[src/rtl/tm_update_ctrl.sv]
// Transaction-monitor update controller: times transactions, queues their lengths and
// serialises running-average updates through the external TM_ALU. Option: TM_DROP_CNT_EN.
module tm_update_ctrl #(
  parameter int WIDTH_OF_TXLEN = 8,
  parameter int WIDTH_OF_EXED  = 8,
  parameter int ALU_LATENCY    = 4,
  parameter int FIFO_DEPTH     = 4
) (
  input  logic                      clk,
  input  logic                      reset,
  input  logic                      tx_begin,
  input  logic                      tx_end,
  output logic [WIDTH_OF_TXLEN-1:0] alu_avg,
  output logic [WIDTH_OF_EXED-1:0]  alu_exed,
  output logic [WIDTH_OF_TXLEN-1:0] alu_cur,
  input  logic [WIDTH_OF_TXLEN-1:0] alu_avg_new,
  input  logic [WIDTH_OF_EXED-1:0]  alu_exed_new,
  output logic [WIDTH_OF_TXLEN-1:0] avg_tx_len,
  output logic [WIDTH_OF_EXED-1:0]  inst_exed,
  output logic                      busy,
  output logic                      saturated,
  output logic [7:0]                drop_cnt
);
  localparam int AW = $clog2(FIFO_DEPTH);
  localparam int CW = $clog2(ALU_LATENCY + 1);
  localparam logic [WIDTH_OF_TXLEN-1:0] LEN_ONE = WIDTH_OF_TXLEN'(1);
  localparam logic [WIDTH_OF_TXLEN-1:0] LEN_MAX = '1;

  typedef enum logic [1:0] {S_IDLE, S_WAIT, S_CAPT} state_t;

  state_t                    state_q, state_d;
  logic                      armed_q, armed_d;
  logic [WIDTH_OF_TXLEN-1:0] len_q, len_d, len_inc, push_len;
  logic                      push, push_ok, pop, issue, capture;
  logic [WIDTH_OF_TXLEN-1:0] fifo_q [FIFO_DEPTH];
  logic [AW:0]               wr_q, rd_q;
  logic                      empty, full;
  logic [WIDTH_OF_TXLEN-1:0] head;
  logic [CW-1:0]             cnt_q;
  logic [WIDTH_OF_TXLEN-1:0] alu_avg_q, alu_cur_q, avg_q;
  logic [WIDTH_OF_EXED-1:0]  alu_exed_q, exed_q;

  // Length counter: the pushed length counts both the begin and the end cycle.
  assign len_inc = (len_q == LEN_MAX) ? LEN_MAX : len_q + LEN_ONE;

  always_comb begin
    armed_d  = armed_q;
    len_d    = len_q;
    push     = 1'b0;
    push_len = armed_q ? len_inc : LEN_ONE;
    if (tx_end && (armed_q || tx_begin)) push = 1'b1;
    if (tx_begin) begin
      armed_d = !tx_end || armed_q;
      len_d   = LEN_ONE;
    end else if (tx_end) begin
      armed_d = 1'b0;
    end else if (armed_q) begin
      len_d = len_inc;
    end
  end

  always_ff @(posedge clk or posedge reset) begin
    if (reset) begin
      armed_q <= 1'b0;
      len_q   <= '0;
    end else begin
      armed_q <= armed_d;
      len_q   <= len_d;
    end
  end

  // Pending-length FIFO; a full FIFO still accepts a push when it is popped that cycle.
  assign empty   = (wr_q == rd_q);
  assign full    = (wr_q[AW] != rd_q[AW]) && (wr_q[AW-1:0] == rd_q[AW-1:0]);
  assign head    = fifo_q[rd_q[AW-1:0]];
  assign push_ok = push && (!full || pop);

  always_ff @(posedge clk or posedge reset) begin
    if (reset) begin
      wr_q <= '0;
      rd_q <= '0;
    end else begin
      if (push_ok) wr_q <= wr_q + 1'b1;
      if (pop)     rd_q <= rd_q + 1'b1;
    end
  end

  always_ff @(posedge clk) begin
    if (push_ok) fifo_q[wr_q[AW-1:0]] <= push_len;
  end

  always_ff @(posedge clk or posedge reset) begin
    if (reset) state_q <= S_IDLE;
    else       state_q <= state_d;
  end

  always_comb begin
    state_d = state_q;
    unique case (state_q)
      S_IDLE:  if (!empty && !saturated) state_d = S_WAIT;
      S_WAIT:  if (cnt_q == CW'(1)) state_d = S_CAPT;
      S_CAPT:  state_d = S_IDLE;
      default: state_d = S_IDLE;
    endcase
  end

  // A saturated count freezes the statistics, so queued lengths are drained unused.
  always_comb begin
    pop     = 1'b0;
    issue   = 1'b0;
    capture = 1'b0;
    unique case (state_q)
      S_IDLE: begin
        pop   = !empty;
        issue = !empty && !saturated;
      end
      S_WAIT:  ;
      S_CAPT:  capture = 1'b1;
      default: ;
    endcase
  end

  always_ff @(posedge clk or posedge reset) begin
    if (reset) begin
      alu_avg_q  <= '0;
      alu_exed_q <= '0;
      alu_cur_q  <= '0;
      cnt_q      <= '0;
      avg_q      <= '0;
      exed_q     <= '0;
    end else begin
      if (issue) begin
        alu_avg_q  <= avg_q;
        alu_exed_q <= exed_q;
        alu_cur_q  <= head;
        cnt_q      <= CW'(ALU_LATENCY);
      end else if (state_q == S_WAIT) begin
        cnt_q <= cnt_q - 1'b1;
      end
      if (capture) begin
        avg_q  <= alu_avg_new;
        exed_q <= alu_exed_new;
      end
    end
  end

`ifdef TM_DROP_CNT_EN
  logic [7:0] drop_q;

  always_ff @(posedge clk or posedge reset) begin
    if (reset)                                   drop_q <= '0;
    else if (push && !push_ok && drop_q != 8'hFF) drop_q <= drop_q + 8'd1;
  end

  assign drop_cnt = drop_q;
`else
  assign drop_cnt = 8'd0;
`endif

  assign alu_avg    = alu_avg_q;
  assign alu_exed   = alu_exed_q;
  assign alu_cur    = alu_cur_q;
  assign avg_tx_len = avg_q;
  assign inst_exed  = exed_q;
  assign busy       = (state_q != S_IDLE);
  assign saturated  = (exed_q == '1);

endmodule

[config.mk]
export PLATFORM = asap7
export DESIGN_NAME = tm_update_ctrl
export DESIGN_NICKNAME = d
export VERILOG_FILES = /design/src/rtl/tm_update_ctrl.sv
export SDC_FILE = /design/constraint.sdc
export NUM_CORES = 1
export LEC_CHECK = 0
export BUFFER_PORTS_ARGS = -buffer_cell BUFx4_ASAP7_75t_R
export CAP_MARGIN = 20
export CORE_MARGIN = 2.5
export CORE_UTILIZATION = 39
export CORNER = BC
export CTS_CLUSTER_DIAMETER = 40
export DETAILED_ROUTE_END_ITERATION = 6
export HOLD_SLACK_MARGIN = 10.0
export PLACE_DENSITY = 0.68
export SYNTH_ARGS = -nofsm -noshare
export SYNTH_HDL_FRONTEND = slang
export SYNTH_SLANG_ARGS = --single-unit
[constraint.sdc]
# times in ps, capacitances in fF
create_clock -name clk -period 360 [get_ports clk]
set_input_delay 54 -clock clk [delete_from_list [all_inputs] [get_ports clk]]
set_output_delay 54 -clock clk [all_outputs]
set_load 10 [all_outputs]
# Word level (Yosys, flattened, before mapping)
# Memory sizes are Yosys's and may differ from the RTL's. A register that Yosys moved wholly into a read port is not among the register bits.
# Index checks and enable logic that the tools add are counted.
# W data, S select, Z words.
dict set report totals {
  reg_bits 52
  ramBits 32
  out_inout_bits 50
  wordCells 62
  mem_count 1
}
dict set report op_classes {
  n_reduce_logical 18
  addsub 4
  muxes 18
  eq_ne 11
}
# name words word_bits read_ports rd_ports_with_merged_regs write_ports line
set mem_list {}
lappend mem_list {fifo_q 4 8 1 1 1 35} ;# logic [WIDTH_OF_TXLEN-1:0] fifo_q [FIFO_DEPTH];
# cell n
set op_table {}
lappend op_table {{$mux W8} 5}
lappend op_table {{$eq A8 B8 Y1 const B} 2}
lappend op_table {{$add A8 B1 Y8 const B} 1}
lappend op_table {{$mux W1} 8}
lappend op_table {{$reduce_bool A2 Y1} 4}
lappend op_table {{$add A3 B1 Y3 const B} 2}
lappend op_table {{$mux W3} 2}
lappend op_table {{$ne A2 B2 Y1 const B} 3}
lappend op_table {{$logic_and A1 B1 Y1} 4}
lappend op_table {{$logic_not A1 Y1} 4}
lappend op_table {{$mux W2} 2}
lappend op_table {{$pmux W2 S2} 1}
lappend op_table {{$reduce_and A2 Y1} 2}
lappend op_table {{$eq A3 B1 Y1 const B} 1}
lappend op_table {{$eq A3 B3 Y1} 1}
lappend op_table {{$logic_or A1 B1 Y1} 3}
lappend op_table {{$sub A3 B1 Y3 const B} 1}
lappend op_table {{$eq A2 B1 Y1 const B} 1}
lappend op_table {{$eq A2 B2 Y1} 1}
lappend op_table {{$eq A2 B2 Y1 const B} 1}
lappend op_table {{$logic_not A2 Y1} 1}
lappend op_table {{$ne A1 B1 Y1} 1}

# Depth between registers and ports, before layout
# Gate-level depths: netlist of run 1.
dict set report depth {
  ltp_word 7
  ltp_mapped 6
  mapped_depth_nobuf 5
}

# Worst setup path after synthesis of run 1
# Ideal clock, no wire load.
dict set report synth_path {
  kind {register to output}
  start {reg exed_q[6] (netlist: inst_exed[6])}
  end {out saturated}
  setup_slack_ps 155.8
  path_stages_with_launch 5
  arrival_ps 150.2
  cell_sequence {DFFASRHQNx1 > OR4x1 > OR2x2 > BUFx3 > INVx1}
}
dict set report synth_via {
  elab_chain_len 1
}
# item line
set synth_lines {}
lappend synth_lines {{start, declared} 41} ;# logic [WIDTH_OF_EXED-1:0] alu_exed_q, exed_q;
lappend synth_lines {{start signal, assigned} 142} ;# exed_q <= alu_exed_new;
lappend synth_lines {{$eq A8 B8 Y1} 166} ;# assign saturated = (exed_q == '1);
lappend synth_lines {{end, declared} 21} ;# output logic saturated,
# Every way passes these cells.

# Worst setup path after layout of run 1
dict set report layout_path {
  start {reg exed_q[7] (netlist: inst_exed[7])}
  end {out saturated}
}
# The elaborated chain is that of the path after synthesis.

==> results of run 1 <==
-- cells in the final DEF (no fill, tap or decap), drive strengths merged, types with 5 or more instances in the layout --
| master | netlist | final |
|---|---|---|
| XNOR2 | 8 | 8 |
| DFFASRHQN | 60 | 60 |
| INV | 81 | 85 |
| XOR2 | 5 | 5 |
| AND3 | 24 | 24 |
| NOR2 | 5 | 5 |
| OR5 | 5 | 5 |
| OR2 | 5 | 5 |
| TIELO | 1 | 8 |
| AO31 | 7 | 7 |
| OA21 | 32 | 32 |
| BUF | 36 | 76 |
| AOI21 | 24 | 24 |
| OR4 | 16 | 16 |
| AND2 | 11 | 11 |
| OAI21 | 15 | 15 |
| TIEHI | 1 | 60 |
| AO21 | 32 | 32 |
| OAI22 | 12 | 12 |
| DFFHQN | 32 | 32 |
| OA211 | 25 | 25 |
| NAND2 | 24 | 24 |
-- sequential cells by signal, indices dropped and copies added (netlist names) --
register    count
alu_exed        8
armed_q         1
wr_q            3
alu_avg         8
len_q           8
rd_q            3
cnt_q           3
inst_exed       8
alu_cur         8
state_q         2
fifo_q         32
avg_tx_len      8
-- critical path: stages, from the launching register on --
cell and delay (ps):
DFFASRHQNx1 51, OR4x1 27, OR2x2 35, INVx1 37, BUFx4 36
-- cells in the mapped netlist, drive strengths merged --
library cell,number,area (um2)
OR2,5,0.525
OA31,1,0.219
AO22,3,0.394
TIELO,1,0.0437
AO221,1,0.146
AO31,7,1.63
OA211,25,2.92
OA21,32,3.27
OAI21,15,1.75
AND5,1,0.117
NOR3,1,0.160
TIEHI,1,0.0437
MAJ,1,0.131
INV,81,3.54
AO21,32,2.80
XOR2,5,0.816
OR5,5,0.583
AND2,11,0.962
DFFASRHQN,60,22.7
AND3,24,2.13
OAI22,12,1.75
BUF,36,2.87
OA22,1,0.146
NOR2,5,0.437
OR4,16,1.65
AOI21,24,2.80
OR3,4,0.350
NAND2,24,2.16
DFFHQN,32,9.33
AND4,4,0.423
XNOR2,8,1.28
-- per-layer routing --
metal	track usage, %	share of wire, %	up-vias
M2	12.3	41	2587
M6	0	0	0
M1	-	-	1750
M5	1.30	2.9	0
M4	1.73	7.9	46
M7	0	0	-
M3	10.2	48	251
-- cell type report --
cell class / instances / share of cell area, %
Clock buffer: 12 / 1.89
Multi-Input combinational cell: 267 / 37.2
Clock inverter: 4 / 0.441
Sequential cell: 92 / 40.4
Inverter: 81 / 4.47
Tap cell: 96 / 3.53
Tie cell: 68 / 3.75
Timing Repair Buffer: 64 / 8.25
-- metrics by stage --
step | utilization (%) | hold slack, ps | instance area [um2] | total power, mW
3_3_place_gp | 45.4 | 35.5 | 77.5 | 2.09
5_1_grt | 46.5 | 14.1 | 79.3 | 2.40
2_1_floorplan | - | 34.4 | 71.0 | 1.87
4_1_cts | 46.5 | 15.1 | 79.3 | 2.34
6_report | 46.5 | 16.4 | 79.3 | 2.32
3_5_place_dp | 45.4 | 35.5 | 77.5 | 2.10
-- cell families after synthesis --
logic type / Yosys count / synth area share (%)
xor+xnor: 13 / 3.08
fa+ha+maj: 1 / 0.193
compound gates: 153 / 26.2
buf+inv: 117 / 9.42
simple gates: 100 / 13.9
flops: 92 / 47.1
other cells: 2 / 0.128
-- power by group through the flow --
stage          combinational (mW)  clock (mW)  sequential, mW
3_5_place_dp                 1.30           0           0.800
6_report                     1.29       0.246           0.786
5_1_grt                      1.34       0.261           0.797
4_1_cts                      1.30       0.249           0.786
3_3_place_gp                 1.29           0           0.796
2_1_floorplan                1.11           0           0.763
-- worst min path at each step --
stage	cells after the start	slack [ps]	to
CTS	2	15	len_q[7]
finish	2	16	len_q[7]
global route	2	14	len_q[7]
floorplan	1	34	fifo_q[2][7]
global placement	1	36	fifo_q[3][3]
detailed placement	1	36	fifo_q[2][1]
==> results_dict.tcl, run 1 <==
set metrics [dict create \
    cts_made_buffers 9 \
    dr_wl_m4_um 112 \
    status "complete, no violations" \
    insertion_delay_ps 50 \
    cts-root-buf "BUFx4" \
    leakage_nw 40.3 \
    period_needed_ps 297 \
    cts-resized-gates 0 \
    seqPwrFrac_pct 33.8 \
    cts.sinks 92 \
    cp-start-kind "flop" \
    cp_data_required_time_ps 306 \
    tightest_slew_ps 187 \
    r2r-end "fifo_q[0][7]" \
    clock_skew_ps 4.85 \
    gr-total-overflow 0 \
    initial_core_util_pct 39.9 \
    fin_setup_tns_ps 0 \
    rsz0062_at_grt "false" \
    synth.cell_area_um2 68.1 \
    track_usage_pct 5.25 \
    post-route-period-util_pct 82.6 \
    ant_nets 0 \
    setup_slack_ps 62.6 \
    die_area_um2 332 \
    drc 0 \
    setup_viol 0 \
    dp_cells 668 \
    cp_max_fo 19 \
    ys_seq_area_share_pct 47.1 \
    final-seq-area_um2 32.1 \
    cts_tree "done" \
    die_w_um 18.2 \
    p_sw_mw 1.02 \
    ioPinCount 70 \
    via_count 4634 \
    core.rowCount 48 \
    report.final.hold_viol_count 0 \
    htree_num_levels 3 \
    firstDrtPassIters 3 \
    rrSetupSlack_ps 100 \
    cp-endpoint "saturated" \
    cp_data_arrival_time_ps 243 \
    pwr_density_cell_nw_per_um2 29300 \
    slew_headroom_pct 41.5 \
    max_freq_ghz 3.36 \
    vias_per_cell 6.77 \
    irDropWorstVdd_mv 6.00 \
    drt_iter0_markers 86 \
    synth_cell_types 39 \
    dp_slack_ps 102 \
    reg2reg_depth 4 \
    path_class "reg -> out" \
    drv_cap 0 \
    p_clk_share_pct 10.6 \
    hold_path.class "in -> reg" \
    cts.path.max_buffers 2 \
    coreArea_um2 171 \
    m2_length_um 588 \
    numPortBuffers 61 \
    avgSynthCellArea_um2 0.143 \
    path_clk_slew_ps 24 \
    m3_length_um 679 \
    swShare_pct 44.1 \
    combPwrFrac_pct 55.6 \
    nets 603 \
    synthCells 478 \
    gp_congestion 0.547 \
    final_cells 684 \
    area_growth_syn_to_layout_pct 16.5 \
    yosys_warnings 1 \
    crit_path_end_kind "primary output" \
    startpoint "inst_exed[7]" \
    hold_buffers 0 \
    die_h_um 18.2 \
    grt_max_degree 36 \
    finalMaxSlewViolations 0 \
    holdCritStartpoint "tx_begin" \
    multi_input_area_um2 29.5 \
    layout-drive-gt1-share_pct 30.6 \
    wl_per_cell_um 2.08 \
    r2r-start "rd_q[0]" \
    totalWireLength_mm 1.42 \
    hpwl_mm 1.09 \
    grt_pass1_wl_mm 2.25 \
    cts.repair_timing.setup_buffer_count 0 \
    grt_pass1_vias 4176 \
    nFillCells 862 \
    synth-seq-cells 92 \
    antenna_cells 0 \
    intPower_mw 1.30 \
]
(Power assumes the default switching activity.)
==> inputs of run 2 (changes only) <==
Settings changed: ABC_AREA set to 1, PLACE_DENSITY 0.68 to 0.71.
Clock period 360 ps to 260 ps, I/O delays scaled along.
==> run 2 against run 1 <==
Compared with the run above: clock power is 24% higher; critical path depth is 1 higher; sequential power is 17% higher; global-route usage is 0.56 points lower; synthesized area is 1.9% lower; utilization is 1.5 points higher; critical path type unchanged; highest routed layer unchanged.
==> results_dict.tcl, run 2 <==
set metrics [dict create \
    synth_area_leaders "DFFASRHQNx1 (34%), DFFHQNx1 (14%), OAI21x1 (12%), NAND2x1 (7.7%), INVx1 (6.1%)" \
    core.rowCount 47 \
    die_w_um 18.1 \
    via_count 4212 \
    clock_skew_ps 4.05 \
    rrSetupSlack_ps 33 \
    final_util_pct 47.9 \
    path_common_cell "INVx1" \
    totalPowerFinal_mw 2.86 \
    hold_buffers 1 \
    nFillCells 825 \
    track_usage_pct 4.69 \
    irDropWorstVdd_mv 8.40 \
    numPortBuffers 61 \
    area_growth_syn_to_layout_pct 18.6 \
    cts.sinks 92 \
    crit_buf_inv 3 \
    cp_data_required_time_ps 221 \
    htree_num_levels 3 \
    drv_cap 0 \
    totalWireLength_mm 1.25 \
    max_stage_delay_ps 48 \
    whs_path_depth 3 \
    firstDrtPassIters 3 \
    final_common_cell "INVx1" \
    fin_area_um2 79.2 \
    gr-total-overflow 0 \
    synthCells 479 \
    largest_register_ff_count 32 \
    hold_path.class "in -> reg" \
    grt_max_degree 35 \
    die_area_um2 327 \
    avgSynthCellArea_um2 0.139 \
    async_flop_share_pct 65.2 \
    nets 624 \
    cp-start-kind "flop" \
    synth_common_cells "INVx1 (93), OAI21x1 (71), DFFASRHQNx1 (60), NAND2x1 (59), AO21x1 (35)" \
    hpwl_mm 1.00 \
    cts-resized-gates 0 \
    synth.cell_area_um2 66.8 \
    path_clk_slew_ps 20 \
    insertion_delay_ps 50 \
    yosysTopAreaCellShare_pct 34.1 \
    tightest_slew_ps 97.8 \
    max_freq_ghz 4.35 \
    drc 0 \
    post-route-period-util_pct 88.3 \
    die_h_um 18.1 \
    ant_nets 0 \
    ys_seq_area_share_pct 48.0 \
    r2r-start "wr_q[1]" \
    synth.most_common_cell "INVx1" \
    whs_ps 14.3 \
    status "complete, no violations" \
    coreArea_um2 165 \
    wl_per_cell_um 1.78 \
    antenna_cells 0 \
    place_area_um2 77.5 \
    path_class "reg -> out" \
    cts_made_buffers 9 \
    leakage_nw 40.0 \
    crit_cells 5 \
    rsz0062_at_grt "false" \
    ioPinCount 70 \
    gp_congestion 0.548 \
    synth_top_flop_cell "DFFASRHQNx1" \
    cts.repair_timing.setup_buffer_count 0 \
    drt_iter0_markers 71 \
    grt_pass1_vias 3877 \
    fin_setup_tns_ps 0 \
    grt_pass1_wl_mm 2.00 \
    synth_cell_types 27 \
    cts.path.max_buffers 2 \
    r2r-end "fifo_q[1][3]" \
    crit_slowest_cell "DFFASRHQNx1" \
    vias_per_cell 5.99 \
    layout-drive-gt1-share_pct 21.0 \
    slew_headroom_pct 69.4 \
    final_cells 703 \
    crit_path_end_kind "primary output" \
    finalMaxSlewViolations 0 \
    final_cell_mix "INVx1 (93), OAI21x1 (71), BUFx4 (70), DFFASRHQNx1 (60), TIEHIx1 (60)" \
    crit_family "buffers and inverters" \
    period_needed_ps 230 \
    initial_core_util_pct 40.4 \
    startpoint "inst_exed[4]" \
    pwr_density_cell_nw_per_um2 36100 \
    cp_max_fo 3 \
    report.final.hold_viol_count 0 \
    setup_viol 0 \
    cp_data_arrival_time_ps 191 \
    dp_slack_ps 32.2 \
    synth-seq-cells 92 \
    cp-endpoint "saturated" \
    dp_cells 686 \
    setup_slack_ps 30.3 \
    cts-root-buf "BUFx4" \
    cts_tree "done" \
    crit_path_cell_trace "INVx1, AND4x1, NAND2x1, INVx1, BUFx4" \
    synth_top_area_cell "DFFASRHQNx1" \
    reg2reg_depth 6 \
    yosys_warnings 1 \
]
==> run 2: changes by cell type after synthesis, moves of 9 or more <==
cell,previous run,this run
OR4x1,15,0
NOR2x1,5,17
INVx1,81,93
AOI21x1,24,11
BUFx2,27,18
AOI22x1,0,9
OAI22x1,12,0
NAND2x1,23,59
OAI21x1,15,71
OA211x2,25,1
OA21x2,32,2
==> run 2: logic make-up (layout without fill, tap and decap cells) <==
family / count (synthesis) / count (layout) / synth area share [%]
flip-flops: 92 / 92 / 48.0
other: 2 / 68 / 0.131
AND/OR/NAND/NOR: 123 / 123 / 17.3
buffers and inverters: 118 / 182 / 9.63
XOR/XNOR: 14 / 14 / 3.38
AO/OA/AOI/OAI: 130 / 130 / 21.5
==> run 2: worst min path at each step <==
stage	from	endpoint
final	tx_end	armed_q
after global routing	tx_end	armed_q
after CTS	tx_end	armed_q
after detailed placement	avg_tx_len[6]	alu_avg[6]
after global placement	avg_tx_len[4]	alu_avg[4]
after floorplan	avg_tx_len[2]	alu_avg[2]
==> run 2: layout make-up <==
class | instances | area (um2) | share of cell area, %
Clock buffer | 12 | 1.30 | 1.64
Clock inverter | 4 | 0.277 | 0.350
Inverter | 93 | 4.07 | 5.14
Multi-Input combinational cell | 267 | 28.3 | 35.7
Sequential cell | 92 | 32.1 | 40.5
Tap cell | 94 | 2.74 | 3.46
Tie cell | 68 | 2.97 | 3.76
Timing Repair Buffer | 73 | 7.49 | 9.46
==> run 2: metal layers <==
metal	share of wire (%)	up-vias	track usage (%)	wire length, um
M1	-	1669	-	-
M2	44	2317	11.6	556
M3	45	196	8.63	567
M4	8.4	30	1.88	105
M5	1.9	0	0.816	24
M6	0	0	0	0
M7	0	-	0	0
==> run 2: worst min-delay path, cell delays in order <==
cell    delay (ps)
BUFx4           15
INVx1            6
OA21x2          16
==> run 2: power breakdown <==
part | total (mW) | switching, mW | internal [mW]
Sequential | 0.916 | 0.114 | 0.802
Combinational | 1.64 | 1.07 | 0.567
Clock | 0.304 | 0.178 | 0.126
